**src/rtl/dk_sound_mixer.sv**
```systemverilog
// Time-multiplexed channel mixer: per-channel Q2.6 gain, wide accumulate, 16-bit saturation.
// Define DK_MIXER_DC_BLOCK_EN to add a DC-blocking high-pass stage after saturation.
module dk_sound_mixer #(
    parameter int NUM_CH   = 4,
    parameter int GAIN_W   = 8,
    parameter int DC_SHIFT = 8
) (
    input  logic                     clk,
    input  logic                     I_RSTn,
    input  logic                     audio_clk_en,
    input  logic [NUM_CH*16-1:0]     in,
    input  logic [NUM_CH*GAIN_W-1:0] gain,
    output logic [15:0]              out,
    output logic                     out_valid,
    output logic                     clip,
    output logic                     overrun
);
    localparam int CH_W   = (NUM_CH > 1) ? $clog2(NUM_CH) : 1;
    localparam int PROD_W = 16 + GAIN_W + 1;
    localparam int ACC_W  = PROD_W + $clog2(NUM_CH);
    localparam logic signed [ACC_W-1:0] ACC_MAX = ACC_W'(32767);
    localparam logic signed [ACC_W-1:0] ACC_MIN = ~ACC_MAX;

`ifdef DK_MIXER_DC_BLOCK_EN
    typedef enum logic [1:0] {IDLE, ACCUM, SCALE, DCBLK} state_t;
`else
    typedef enum logic [1:0] {IDLE, ACCUM, SCALE} state_t;
`endif

    state_t                   state_q, state_d;
    logic [CH_W-1:0]          ch_q, ch_d;
    logic signed [ACC_W-1:0]  acc_q, acc_d;
    logic signed [15:0]       snap_in_q [NUM_CH];
    logic signed [15:0]       snap_in_d [NUM_CH];
    logic [GAIN_W-1:0]        snap_gain_q [NUM_CH];
    logic [GAIN_W-1:0]        snap_gain_d [NUM_CH];
    logic [15:0]              out_q, out_d;
    logic                     out_valid_q, out_valid_d;
    logic                     clip_q, clip_d;
    logic                     overrun_q, overrun_d;

    logic signed [PROD_W-1:0] prod;
    logic signed [ACC_W-1:0]  scaled;
    logic signed [15:0]       sat_val;
    logic                     sat_clip;

`ifdef DK_MIXER_DC_BLOCK_EN
    localparam logic signed [19:0] Y_MAX = 20'sd32767;
    localparam logic signed [19:0] Y_MIN = -20'sd32768;

    // x/y history stays 20 bits wide so the filter state never sees clamping.
    logic signed [15:0] x_q, x_d;
    logic               scale_clip_q, scale_clip_d;
    logic signed [19:0] x_prev_q, x_prev_d;
    logic signed [19:0] y_prev_q, y_prev_d;
    logic signed [19:0] dc_y;
    logic signed [15:0] dc_val;
    logic               dc_clip;

    always_comb begin
        dc_y    = 20'(x_q) - x_prev_q + y_prev_q - (y_prev_q >>> DC_SHIFT);
        dc_clip = (dc_y > Y_MAX) || (dc_y < Y_MIN);
        if (dc_y > Y_MAX)      dc_val = 16'h7fff;
        else if (dc_y < Y_MIN) dc_val = 16'h8000;
        else                   dc_val = dc_y[15:0];
    end
`endif

    // Gain is unsigned Q2.6: zero-extend before the signed multiply, drop 6 fraction bits after.
    always_comb begin
        prod     = PROD_W'(snap_in_q[ch_q]) * PROD_W'($signed({1'b0, snap_gain_q[ch_q]}));
        scaled   = acc_q >>> 6;
        sat_clip = (scaled > ACC_MAX) || (scaled < ACC_MIN);
        if (scaled > ACC_MAX)      sat_val = 16'h7fff;
        else if (scaled < ACC_MIN) sat_val = 16'h8000;
        else                       sat_val = scaled[15:0];
    end

    // NOTE: every *_d gets its hold/idle value first so no path can infer a latch.
    always_comb begin
        state_d     = state_q;
        ch_d        = ch_q;
        acc_d       = acc_q;
        snap_in_d   = snap_in_q;
        snap_gain_d = snap_gain_q;
        out_d       = out_q;
        out_valid_d = 1'b0;
        clip_d      = 1'b0;
        overrun_d   = audio_clk_en && (state_q != IDLE);
`ifdef DK_MIXER_DC_BLOCK_EN
        x_d          = x_q;
        scale_clip_d = scale_clip_q;
        x_prev_d     = x_prev_q;
        y_prev_d     = y_prev_q;
`endif
        case (state_q)
            IDLE: begin
                if (audio_clk_en) begin
                    for (int k = 0; k < NUM_CH; k++) begin
                        snap_in_d[k]   = in[16*k +: 16];
                        snap_gain_d[k] = gain[GAIN_W*k +: GAIN_W];
                    end
                    acc_d   = '0;
                    ch_d    = '0;
                    state_d = ACCUM;
                end
            end
            ACCUM: begin
                acc_d = acc_q + ACC_W'(prod);
                ch_d  = ch_q + CH_W'(1);
                if (ch_q == CH_W'(NUM_CH - 1)) state_d = SCALE;
            end
            SCALE: begin
`ifdef DK_MIXER_DC_BLOCK_EN
                x_d          = sat_val;
                scale_clip_d = sat_clip;
                state_d      = DCBLK;
`else
                out_d       = sat_val;
                clip_d      = sat_clip;
                out_valid_d = 1'b1;
                state_d     = IDLE;
`endif
            end
`ifdef DK_MIXER_DC_BLOCK_EN
            DCBLK: begin
                x_prev_d    = 20'(x_q);
                y_prev_d    = dc_y;
                out_d       = dc_val;
                clip_d      = scale_clip_q | dc_clip;
                out_valid_d = 1'b1;
                state_d     = IDLE;
            end
`endif
            default: state_d = IDLE;
        endcase
    end

    // NOTE: state updates use non-blocking assignments so every flop samples pre-edge values.
    always_ff @(posedge clk or negedge I_RSTn) begin
        if (!I_RSTn) begin
            state_q     <= IDLE;
            ch_q        <= '0;
            acc_q       <= '0;
            // NOTE: snapshot arrays are reset too, so a mid-mix reset leaves no stale sample behind.
            for (int k = 0; k < NUM_CH; k++) begin
                snap_in_q[k]   <= '0;
                snap_gain_q[k] <= '0;
            end
            out_q       <= '0;
            out_valid_q <= 1'b0;
            clip_q      <= 1'b0;
            overrun_q   <= 1'b0;
`ifdef DK_MIXER_DC_BLOCK_EN
            x_q          <= '0;
            scale_clip_q <= 1'b0;
            x_prev_q     <= '0;
            y_prev_q     <= '0;
`endif
        end else begin
            state_q     <= state_d;
            ch_q        <= ch_d;
            acc_q       <= acc_d;
            snap_in_q   <= snap_in_d;
            snap_gain_q <= snap_gain_d;
            out_q       <= out_d;
            out_valid_q <= out_valid_d;
            clip_q      <= clip_d;
            overrun_q   <= overrun_d;
`ifdef DK_MIXER_DC_BLOCK_EN
            x_q          <= x_d;
            scale_clip_q <= scale_clip_d;
            x_prev_q     <= x_prev_d;
            y_prev_q     <= y_prev_d;
`endif
        end
    end

    assign out       = out_q;
    assign out_valid = out_valid_q;
    assign clip      = clip_q;
    assign overrun   = overrun_q;

endmodule

```
**config.mk**
```make
export PLATFORM = asap7
export DESIGN_NAME = dk_sound_mixer
export DESIGN_NICKNAME = d
export VERILOG_FILES = /design/src/rtl/dk_sound_mixer.sv
export SDC_FILE = /design/constraint.sdc
export NUM_CORES = 1
export LEC_CHECK = 0
export ABC_AREA = 1
export BUFFER_PORTS_ARGS = -buffer_cell BUFx2_ASAP7_75t_R
export CAP_MARGIN = 25
export CORE_UTILIZATION = 60
export CORNER = BC
export CTS_CLUSTER_SIZE = 25
export DETAILED_ROUTE_END_ITERATION = 10
export PLACE_DENSITY = 0.92
export SYNTH_ARGS = -nofsm -noshare
export SYNTH_HDL_FRONTEND = slang
export SYNTH_SLANG_ARGS = --single-unit
export TNS_END_PERCENT = 1
```
**constraint.sdc**
```tcl
# times in ps, capacitances in fF
create_clock -name clk -period 1020 [get_ports clk]
set_clock_uncertainty 5 [all_clocks]
set_input_delay 51 -clock clk [delete_from_list [all_inputs] [get_ports clk]]
set_output_delay 51 -clock clk [all_outputs]
set_load 10 [all_outputs]
```
Word level (Yosys, flattened, before mapping)

Index checks and enable logic that the tools add are counted.

Register bits: 146
Logic and storage cells: 52

Add/sub/neg operators: 2
$mul: 1
Magnitude comparators: 3
Equality and inequality tests: 5
Multiplexer cells: 17
Bitwise operators: 1
Reduce and logical (&&, ||, !) cells: 8

Operators with widths:

| cell                 | number |
|---|---|
| $mux 16              | 4 |
| $pmux 27 s2          | 1 |
| $bmux 16 s2          | 1 |
| $add 27x25->27       | 1 |
| $mux 27              | 1 |
| $mul 16x9->25        | 1 |
| $gt 21x16->1 const B | 1 |
| $lt 21x16->1 const B | 1 |
| $bmux 8 s2           | 1 |
| $mux 8               | 2 |
| $pmux 2 s2           | 2 |
| $mux 2               | 3 |
| $reduce_and 2->1     | 3 |
| $eq 2x2->1 const B   | 2 |
| $ne 2x2->1 const B   | 2 |
| $reduce_bool 2->1    | 2 |
| $ge 3x3->1 const B   | 1 |
| $not 2->3            | 1 |
| $add 2x1->2 const B  | 1 |
| $eq 2x1->1 const B   | 1 |
| $logic_not 2->1      | 1 |
| $mux 1               | 2 |
| $logic_and 1x1->1    | 1 |
| $logic_or 1x1->1     | 1 |

Longest topological paths before layout

Gate-level depths: netlist (run 1).

Depth after elaboration: 7
Gate-level depth with buffers: 31
Gate-level depth less buffers: 27

Worst setup path before layout (run 1)

No wires, ideal clock.

Path kind: reg2reg
Start: register ch_q[0]
End: register acc_q[19]
Setup time: 16.1 ps
Arrival time: 626.8 ps
Required time: 998.9 ps
Setup slack: 372.1 ps
Stages on the path, launching flop included: 29
Path buffers: 4
Cell sequence: DFFASRHQNx1 > BUFx12f > BUFx12f > BUFx2 > BUFx2 > AO21x1 > AO21x1 > NAND2x1 > NAND2x1 > FAx1 > FAx1 > INVx1 > FAx1 > INVx1 > FAx1 > INVx1 > FAx1 > NOR2x1 > INVx1 > NAND2x1 > OA21x2 > OAI21x1 > AO21x1 > AO21x1 > AO21x1 > AND2x2 > AO221x1 > XNOR2x2 > OAI22x1

Cells in the longest elaborated chain, start to end: 7
Elaborated cells on any way between the ends: 10
Those cells by class: 1 x add/sub; 1 x mul; 7 x mux; 1 x bitwise

RTL lines:

| what                                                                         | line | source |
|---|---|---|
| from (decl)                                                                  | 31   | `logic [CH_W-1:0] ch_q, ch_d;` |
| from (signal assigned)                                                       | 162  | `ch_q <= ch_d;` |
| $not 2->3 (implied by the code) (*)                                          | 71   | `prod = PROD_W'(snap_in_q[ch_q]) * PROD_W'($signed({1'b0, snap_gain_q[ch_q]}));` |
| $bmux 16 s2 / $bmux 8 s2 (equally long branches)                             | 71   |  |
| $mux 16 (implied by the code) / $mux 8 (equally long branches) (2 in series) | 71   |  |
| $mul 16x9->25 (*)                                                            | 71   |  |
| $add 27x25->27 (*)                                                           | 109  | `acc_d = acc_q + ACC_W'(prod);` |
| $pmux 27 s2 (*)                                                              | 96   | `case (state_q)` |
| to (signal assigned)                                                         | 144  | `acc_q <= '0;` |
| to (signal assigned)                                                         | 163  | `acc_q <= acc_d;` |
| to (decl)                                                                    | 32   | `logic signed [ACC_W-1:0] acc_q, acc_d;` |

Every way passes the cells marked *; elsewhere a longest branch is shown, timed or not. The select of a mux whose other input is x is not followed.
A chain may end at the register's enable or synchronous reset.

Worst setup path after layout (run 1)

Ends and elaborated chain as after synthesis.

==> results.toml, run 1 <==
[outcome]
status = "finished, final reports clean"

[sta]
setup_tns_ps = 0
grt_setup_unrepaired = "no"
drv_slew = 0
clock.fmax_mhz = 1306
fin_ws_ps = 254.4
tightest_slew_ps = 179.1
period_share = 0.7506
setup-violations-final = 0
period_needed_ps = 765.6
maxSlewHeadroom = 0.4404
hold_viol = 0

[detailed_routing]
drt_pass1_iterations = 4
routed_wl_mm = 3.782
vias = 12990
wl_per_cell_um = 1.998
drtIter0Drc = 417
via_per_inst = 6.863
final_antenna_net_count = 0
drc = 0

[worst_hold_path]
hold_path_end = "snap_gain_q[7]$_DFFE_PN0P_"
holdPathStages = 3
hp-class = "input pin to register"
hp-start = "gain[31]"

[cts]
cts_resized = 0
clock_sinks = 146
cts-root-buf = "BUFx4"
clk_latency_ps = 67
path_clk_slew_ps = 15
cts_made_buffers = 17
htreeDepth = 4
cts_tree = "built"
clk_path_buf_depth = 2

[layout]
multiInputGateArea_um2 = 109.8
diodes = 0
register_area_um2 = 55.35
drive_above_1_share = 0.3224
final_cell_mix = "262 x INVx1, 215 x BUFx2, 174 x NAND2x1"
stdcell_count = 1893
layout-area-overhead-vs-synth_pct = 15.28
final_common_cell = "INVx1"
fin_nets = 1964
fillers = 1209

[worst_setup_path]
cp_max_fo = 50
worstSetupPathType = "register to register"
worstPathArrival_ps = 808
ff2ff_path_depth = 27
rr_startpoint = "ch_q[0]$_DFFE_PN0P_"
cp.required_ps = 1063
r2r_setup_slack_ps = 254
end_kind = "register"
r2r-end = "acc_q[19]$_DFFE_PN0P_"
startpoint = "ch_q[0]$_DFFE_PN0P_"
startpoint_type = "register"

[placement]
port_buffers = 117
dpl_worst_slack_ps = 265.5
hpwl_mm = 2.713
gp_congestion = 0.5673
place_inst = 1761

[logic_synthesis]
yosysSeqAreaShare = 0.3031
ys_seq_elements = 146
ys_warn_count = 1
avgSynthCellArea_um2 = 0.1281
netlist_area_um2 = 182.6
post_synth_num_cell_types = 38
syn_inst = 1426

[grt]
grt_max_degree = 72
track_usage = 0.1245
grt_pass1_vias = 12510
grt_overflow = 0
grt_first_pass_wirelength_mm = 6.161

[floorplanning]
core.rowCount = 64
start_util = 0.6078
die_h_um = 19.45
core_um2 = 300.5
io_pins = 118
design.die.area_um2 = 378.1
die_w_um = 19.45

[flow_run]
maxCapViolations = 0
metal layers:
metal / up-vias / track usage / wire length (µm)
M1: 4694 / - / -
M2: 7134 / 0.2626 / 1089
M3: 1058 / 0.2722 / 2046
M4: 99 / 0.03545 / 516
M5: 4 / 0.03403 / 123
M6: 2 / 0.0003322 / 0
M7: - / 0.001774 / 6
flip-flops by register name, indices dropped and copies added, names as in the netlist:
signal	flops
snap_gain_q	32
acc_q	27
snap_in_q	64
out	16
state_q	2
clip	1
out_valid	1
ch_q	2
overrun	1
cells by family after synthesis:
kind of cell / count (synthesis) / share of synthesized area
xor+xnor: 75 / 0.06611
other cells: 1 / 0.0002395
flops: 146 / 0.3031
simple gates: 425 / 0.2115
buf+inv: 328 / 0.09573
fa+ha+maj: 114 / 0.1270
compound gates: 337 / 0.1963
synth_stat cells:
cell / count / area [µm²]
OR4x1: 1 / 0.1021
AOI221x1: 1 / 0.2041
MAJx2: 1 / 0.1312
AO22x1: 19 / 2.493
BUFx2: 49 / 3.572
AND2x2: 112 / 9.798
AOI21x1: 21 / 2.449
BUFx6f: 2 / 0.2916
TIEHIx1: 1 / 0.04374
XNOR2x1: 1 / 0.1750
AO32x1: 22 / 2.566
BUFx12f: 5 / 1.312
AND3x1: 15 / 1.312
NAND2x2: 3 / 0.4374
NAND3x1: 4 / 0.6415
OAI22x1: 13 / 1.895
NOR3x1: 1 / 0.1604
INVx2: 3 / 0.1750
INVx1: 262 / 11.46
XOR2x2: 61 / 9.783
OA21x2: 98 / 10.00
DFFASRHQNx1: 146 / 55.35
NAND2x1: 175 / 15.31
AND4x1: 1 / 0.1021
INVx4: 1 / 0.08748
NOR2x1: 94 / 8.223
INVx8: 1 / 0.1458
OR5x1: 2 / 0.2333
AO221x1: 3 / 0.4374
BUFx3: 5 / 0.4374
OA22x2: 5 / 0.7290
OR2x2: 3 / 0.2624
FAx1: 113 / 23.07
AO21x1: 103 / 9.010
XNOR2x2: 11 / 1.764
XOR2x1: 2 / 0.3499
NOR2x2: 14 / 2.041
OAI21x1: 52 / 6.065
worst max path at each step:
stage | end | slack [ps] | cells past startpoint
after floorplan | acc_q[19]$_DFFE_PN0P_ | 372 | 28
after global placement | acc_q[23]$_DFFE_PN0P_ | 279 | 26
after detailed placement | acc_q[26]$_DFFE_PN0P_ | 265 | 23
after CTS | acc_q[26]$_DFFE_PN0P_ | 256 | 23
after global routing | acc_q[26]$_DFFE_PN0P_ | 227 | 23
final | acc_q[19]$_DFFE_PN0P_ | 254 | 27
what timing repair did:
action | CTS | global route
setup buffers | 0 | 0
hold endpoints to repair | 135 | 2
hold buffers | 98 | 1
critical path, cell delays in order (launching register included):
cell and delay (ps):
DFFASRHQNx1 107, INVx8 54, NOR2x1 23, NOR2x1 12, NOR2x1 43, AND2x2 33
FAx1 31, INVx1 19, AOI21x1 18, OAI21x1 17, INVx1 16, FAx1 31
INVx1 14, FAx1 69, FAx1 34, NAND2x1 23, NAND3x1 10, NAND2x1 14
NOR2x1 10, INVx1 10, OAI21x1 10, AO21x1 20, AO21x1 22, AO21x1 23
AND2x2 17, AO221x1 21, XNOR2x2 19, OAI22x1 8
per-stage QoR:
| stage | utilization | area [µm²] | hold slack (ps) |
|---|---|---|---|
| 6_report | 0.7007 | 210.5 | 5.035 |
| 5_1_grt | 0.7007 | 210.5 | 1.710 |
| 4_1_cts | 0.6993 | 210.1 | 1.575 |
| 3_5_place_dp | 0.6538 | 196.4 | 33.05 |
| 3_3_place_gp | 0.6527 | 196.1 | 32.38 |
| 2_1_floorplan | - | 189.0 | 29.10 |
cell type report:
cell class / count / area share
clock buffers: 18 / 0.01683
well taps: 128 / 0.01773
multi-input cells: 951 / 0.5216
inverters: 267 / 0.05637
flip-flops and latches: 146 / 0.2629
clock inverters: 14 / 0.01427
repair buffers: 223 / 0.07999
tie cells: 146 / 0.03033
Power of run 1 is left out: the tool's default activity adds up to more than one toggle a clock period on the data nets, which glitch-free logic cannot reach.
==> run 2, diff against run 1 <==
- CORE_UTILIZATION: 60 -> 55
- PLACE_DENSITY: 0.92 -> 0.89
- clock period: 1020 -> 670 ps (I/O delays scaled with it)
==> results.toml, run 2 (same netlist as run 1, synthesis figures left out) <==
[detailed_routing]
routed_wl_mm = 4.283
vias = 14210
final_antenna_net_count = 0
drc = 0
wl_per_cell_um = 2.042
dr_wl_m4_um = 584
via_per_inst = 6.776
drtIter0Drc = 450
wl_m2_mm = 1.225
dr_wl_m3_mm = 2.349
drt_pass1_iterations = 4

[worst_setup_path]
r2r_setup_slack_ps = 13
slowest_delay_ps = 48
crit_slowest_cell = "DFFASRHQNx1"
end_kind = "register"
crit_family = "adder cells"
startpoint_type = "register"
rr_startpoint = "ch_q[0]$_DFFE_PN0P_"
cp.required_ps = 713
cp_max_fo = 50
cp_num_buf_inv = 7
ff2ff_path_depth = 23
worstPathArrival_ps = 700
r2r-end = "acc_q[23]$_DFFE_PN0P_"
worstSetupPathType = "register to register"
timing.critical_path.cells = "BUFx10 > OAI21x1 > OAI22x1 > INVx1 > BUFx3 > AND2x2 > INVx1 > FAx1 > FAx1 > INVx1 > FAx1 > INVx1 > FAx1 > INVx1 > FAx1 > XOR2x2 > AND2x2 > AND2x2 > AND3x1 > AO221x1 > AO21x1 > XOR2x2 > AO22x1"

[floorplanning]
design.die.area_um2 = 408.9
core.rowCount = 67
die_w_um = 20.22
die_h_um = 20.22
io_pins = 118
core_um2 = 328.2
start_util = 0.5564

[sta]
maxSlewHeadroom = 0.3329
drv_slew = 0
hold_viol = 0
period_needed_ps = 656.9
setup-violations-final = 0
period_share = 0.9804
fin_ws_ps = 13.12
clock.fmax_mhz = 1522
tightest_slew_ps = 213.5

[cts]
cts-root-buf = "BUFx4"
clock_sinks = 146
clk_latency_ps = 66
cts_tree = "built"
cts_made_buffers = 17
htreeDepth = 4
path_clk_slew_ps = 13
clk_path_buf_depth = 2

[placement]
hpwl_mm = 2.699
dpl_worst_slack_ps = -14.65
place_inst = 1777
gp_congestion = 0.5601
port_buffers = 117

[worst_hold_path]
hp-start = "in[51]"
hp-class = "input pin to register"
hold_path_end = "snap_in_q[3]$_DFFE_PN0P_"
holdPathStages = 4

[grt]
grt_overflow = 0
grt_first_pass_wirelength_mm = 6.753
grt_pass1_vias = 13560
grt_max_degree = 109
track_usage = 0.1271

[layout]
multiInputGateArea_um2 = 109.9
fin_nets = 2162
drive_above_1_share = 0.3912
reg_top3 = "snap_in_q x64, snap_gain_q x32, acc_q x27"
register_area_um2 = 55.35
stdcell_count = 2097
largest_reg_flops = 64
fin_util = 0.6853
layout-area-overhead-vs-synth_pct = 23.17
top_register = "snap_in_q"
diodes = 0
final_common_cell = "BUFx2"
final_cell_mix = "389 x BUFx2, 262 x INVx1, 173 x NAND2x1"
fillers = 1290

[flow_run]
maxCapViolations = 0

[outcome]
status = "finished, final reports clean"
## run 2: worst reg2reg max path: cells and delay by family, from the launching register on
| kind | cells | stage delay [ps] |
|---|---|---|
| simple gates | 4 | 72 |
| compound gates | 5 | 128 |
| flops | 1 | 48 |
| xor+xnor | 2 | 60 |
| fa+ha+maj | 5 | 197 |
| buf+inv | 7 | 131 |
## run 2: worst max path at each step
stage,startpoint,to,depth (start not counted)
after floorplan,ch_q[0]$_DFFE_PN0P_,acc_q[19]$_DFFE_PN0P_,28
after global placement,ch_q[0]$_DFFE_PN0P_,acc_q[26]$_DFFE_PN0P_,23
after detailed placement,ch_q[0]$_DFFE_PN0P_,acc_q[26]$_DFFE_PN0P_,23
after CTS,ch_q[0]$_DFFE_PN0P_,acc_q[19]$_DFFE_PN0P_,27
after global routing,ch_q[0]$_DFFE_PN0P_,acc_q[23]$_DFFE_PN0P_,23
final,ch_q[0]$_DFFE_PN0P_,acc_q[23]$_DFFE_PN0P_,23
## run 2: metrics by stage
step | hold WS [ps] | cell area, µm² | TNS, ps
2_1_floorplan | 11.60 | 189.0 | 0
3_3_place_gp | 32.54 | 197.5 | -0.7248
3_5_place_dp | 33.20 | 197.5 | -38.72
4_1_cts | 0.04365 | 222.2 | -37.12
5_1_grt | -0.8043 | 224.9 | -8.970
6_report | 2.346 | 224.9 | 0
## run 2: layout make-up
cell class,count,share of cell area
Clock inverter,11,0.007649
Timing Repair Buffer,421,0.1412
Clock buffer,21,0.01809
Inverter,267,0.05276
Multi-Input combinational cell,951,0.4884
Tap cell,134,0.01737
Tie cell,146,0.02839
Sequential cell,146,0.2461
## run 2: layer usage
| metal | up-vias | global-route usage | part of all wire |
|---|---|---|---|
| M3 | 1284 | 0.2837 | 0.55 |
| M5 | 0 | 0.02793 | 0.029 |
| M7 | - | 0 | 0 |
| M4 | 121 | 0.03126 | 0.14 |
| M1 | 5091 | - | - |
| M6 | 0 | 0 | 0 |
| M2 | 7713 | 0.2721 | 0.29 |
## run 2: what timing repair did
item,4_1_cts,5_1_grt
setup buffers,2,12
endpoints found under the setup margin,7,10
hold endpoints to repair,136,45
pin swaps,1,11
hold buffers,257,16
resized for setup,0,6
Power of run 2 is left out for the same reason.
==> run 3, diff against run 2 <==
- PLACE_DENSITY: 0.89 -> 0.82
==> results.toml, run 3 (same netlist as run 1, synthesis figures left out) <==
[outcome]
status = "complete, but fails checks"
violations = "slew limit"

[floorplanning]
start_util = 0.5564
io_pins = 118
core_um2 = 328.2
die_h_um = 20.22
design.die.area_um2 = 408.9
core.rowCount = 67
die_w_um = 20.22

[sta]
hold_viol = 0
setup-violations-final = 0
period_needed_ps = 650.5
clock.fmax_mhz = 1537
tightest_slew_ps = 321.1
maxSlewHeadroom = -0.003555
drv_slew = 6
fin_ws_ps = 19.48
period_share = 0.9709
whs_ps = 2.785

[placement]
gp_congestion = 0.5594
placed_cell_area_um2 = 197.5
hpwl_mm = 2.699
port_buffers = 117
dpl_worst_slack_ps = -19.34

[layout]
final_common_cell = "BUFx2"
reg_top3 = "snap_in_q x64, snap_gain_q x32, acc_q x27"
fin_nets = 2174
layout-area-overhead-vs-synth_pct = 23.56
top_register = "snap_in_q"
fillers = 1381
diodes = 0
drive_above_1_share = 0.3954
final_cell_mix = "399 x BUFx2, 262 x INVx1, 173 x NAND2x1"
largest_reg_flops = 64
final_area_um2 = 225.6

[worst_setup_path]
cp_max_fo = 50
ff2ff_path_depth = 25
r2r_setup_slack_ps = 19
crit_slowest_cell = "FAx1"
rr_startpoint = "ch_q[0]$_DFFE_PN0P_"
worstPathArrival_ps = 695
end_kind = "register"
cp.required_ps = 714
worstSetupPathType = "register to register"
startpoint_type = "register"
slowest_delay_ps = 56
crit_family = "compound AO/OA/AOI/OAI gates"
r2r-end = "acc_q[23]$_DFFE_PN0P_"
crit_top_cell = "AO21x1"
cp_num_buf_inv = 4

[cts]
cts-root-buf = "BUFx4"
path_clk_slew_ps = 14
clock_sinks = 146
cts_tree = "built"
clk_latency_ps = 67
cts_made_buffers = 17
htreeDepth = 4
clk_path_buf_depth = 2

[detailed_routing]
routed_wl_mm = 4.200
dr_wl_m3_mm = 2.248
drt_pass1_iterations = 4
drc = 0
dr_wl_m4_um = 570
via_per_inst = 6.756
vias = 14250
wl_per_cell_um = 1.991
final_antenna_net_count = 0
wl_m2_mm = 1.254
drtIter0Drc = 514

[grt]
grt_max_degree = 119
grt_first_pass_wirelength_mm = 6.586
grt_pass1_vias = 13390
grt_overflow = 0
track_usage = 0.1242

[worst_hold_path]
hp-start = "gain[8]"
hold_path_end = "snap_gain_q[16]$_DFFE_PN0P_"
hp-class = "input pin to register"
holdPathStages = 4

[flow_run]
maxCapViolations = 0
[run 3: worst max-delay path by stage]
stage	startpoint	endpoint	slack (ps)	cells past startpoint
after floorplan	ch_q[0]$_DFFE_PN0P_	acc_q[19]$_DFFE_PN0P_	22	28
after global placement	ch_q[0]$_DFFE_PN0P_	acc_q[26]$_DFFE_PN0P_	-6	23
after detailed placement	ch_q[0]$_DFFE_PN0P_	acc_q[26]$_DFFE_PN0P_	-19	23
after CTS	ch_q[0]$_DFFE_PN0P_	acc_q[23]$_DFFE_PN0P_	-1	26
after global routing	ch_q[0]$_DFFE_PN0P_	acc_q[23]$_DFFE_PN0P_	-5	25
final	ch_q[0]$_DFFE_PN0P_	acc_q[23]$_DFFE_PN0P_	19	25
[run 3: layout make-up]
class                      instances  area [µm²]  area share
timing repair inverter             1     0.05832   0.0002585
inverter                         267       11.88     0.05266
clock inverter                    11       1.691    0.007495
tie                              146       6.386     0.02830
multi-input combinational        951       109.9      0.4871
timing repair buffer             432       32.37      0.1434
clock buffer                      21       4.082     0.01809
tap                              134       3.907     0.01732
sequential                       146       55.35      0.2453
[run 3: per-stage QoR]
| step | util | setup TNS (ps) | cells |
|---|---|---|---|
| 6_report | 0.6875 | 0 | 2109 |
| 5_1_grt | 0.6875 | -10.80 | 2109 |
| 3_3_place_gp | 0.6019 | -6.818 | 1777 |
| 3_5_place_dp | 0.6019 | -72.03 | 1777 |
| 4_1_cts | 0.6801 | -1.868 | 2081 |
| 2_1_floorplan | - | 0 | 1571 |
[run 3: worst register-to-register path, stage delays in order, from the launching register on]
cell         delay (ps)
DFFASRHQNx1          39
BUFx3                20
BUFx10               29
AO21x1               28
AO21x1               17
NAND2x1              17
BUFx3                24
NAND2x1              11
FAx1                 43
FAx1                 57
XOR2x2               33
XOR2x2               26
FAx1                 54
XOR2x2               30
NAND2x1              12
NAND3x1              10
NAND2x1              14
NOR2x1                9
INVx1                10
OAI21x1              10
AO21x1               20
AO21x1               22
AO221x1              32
AO21x1               21
XOR2x2               23
AO22x1               15
[run 3: routing by layer]
layer  track usage  part of all wire
M2          0.2683              0.30
M3          0.2699              0.54
M4         0.03623              0.14
M5         0.02893             0.030
M6               0                 0
M7               0                 0
[run 3: timing repair]
action,CTS,global route
hold buffers,270,12
setup endpoints to repair,8,8
gates cloned,0,1
endpoints found under the hold margin,137,12
pin swaps,1,9
setup buffers,2,15
resized for setup,1,5
Power of run 3 is left out for the same reason.
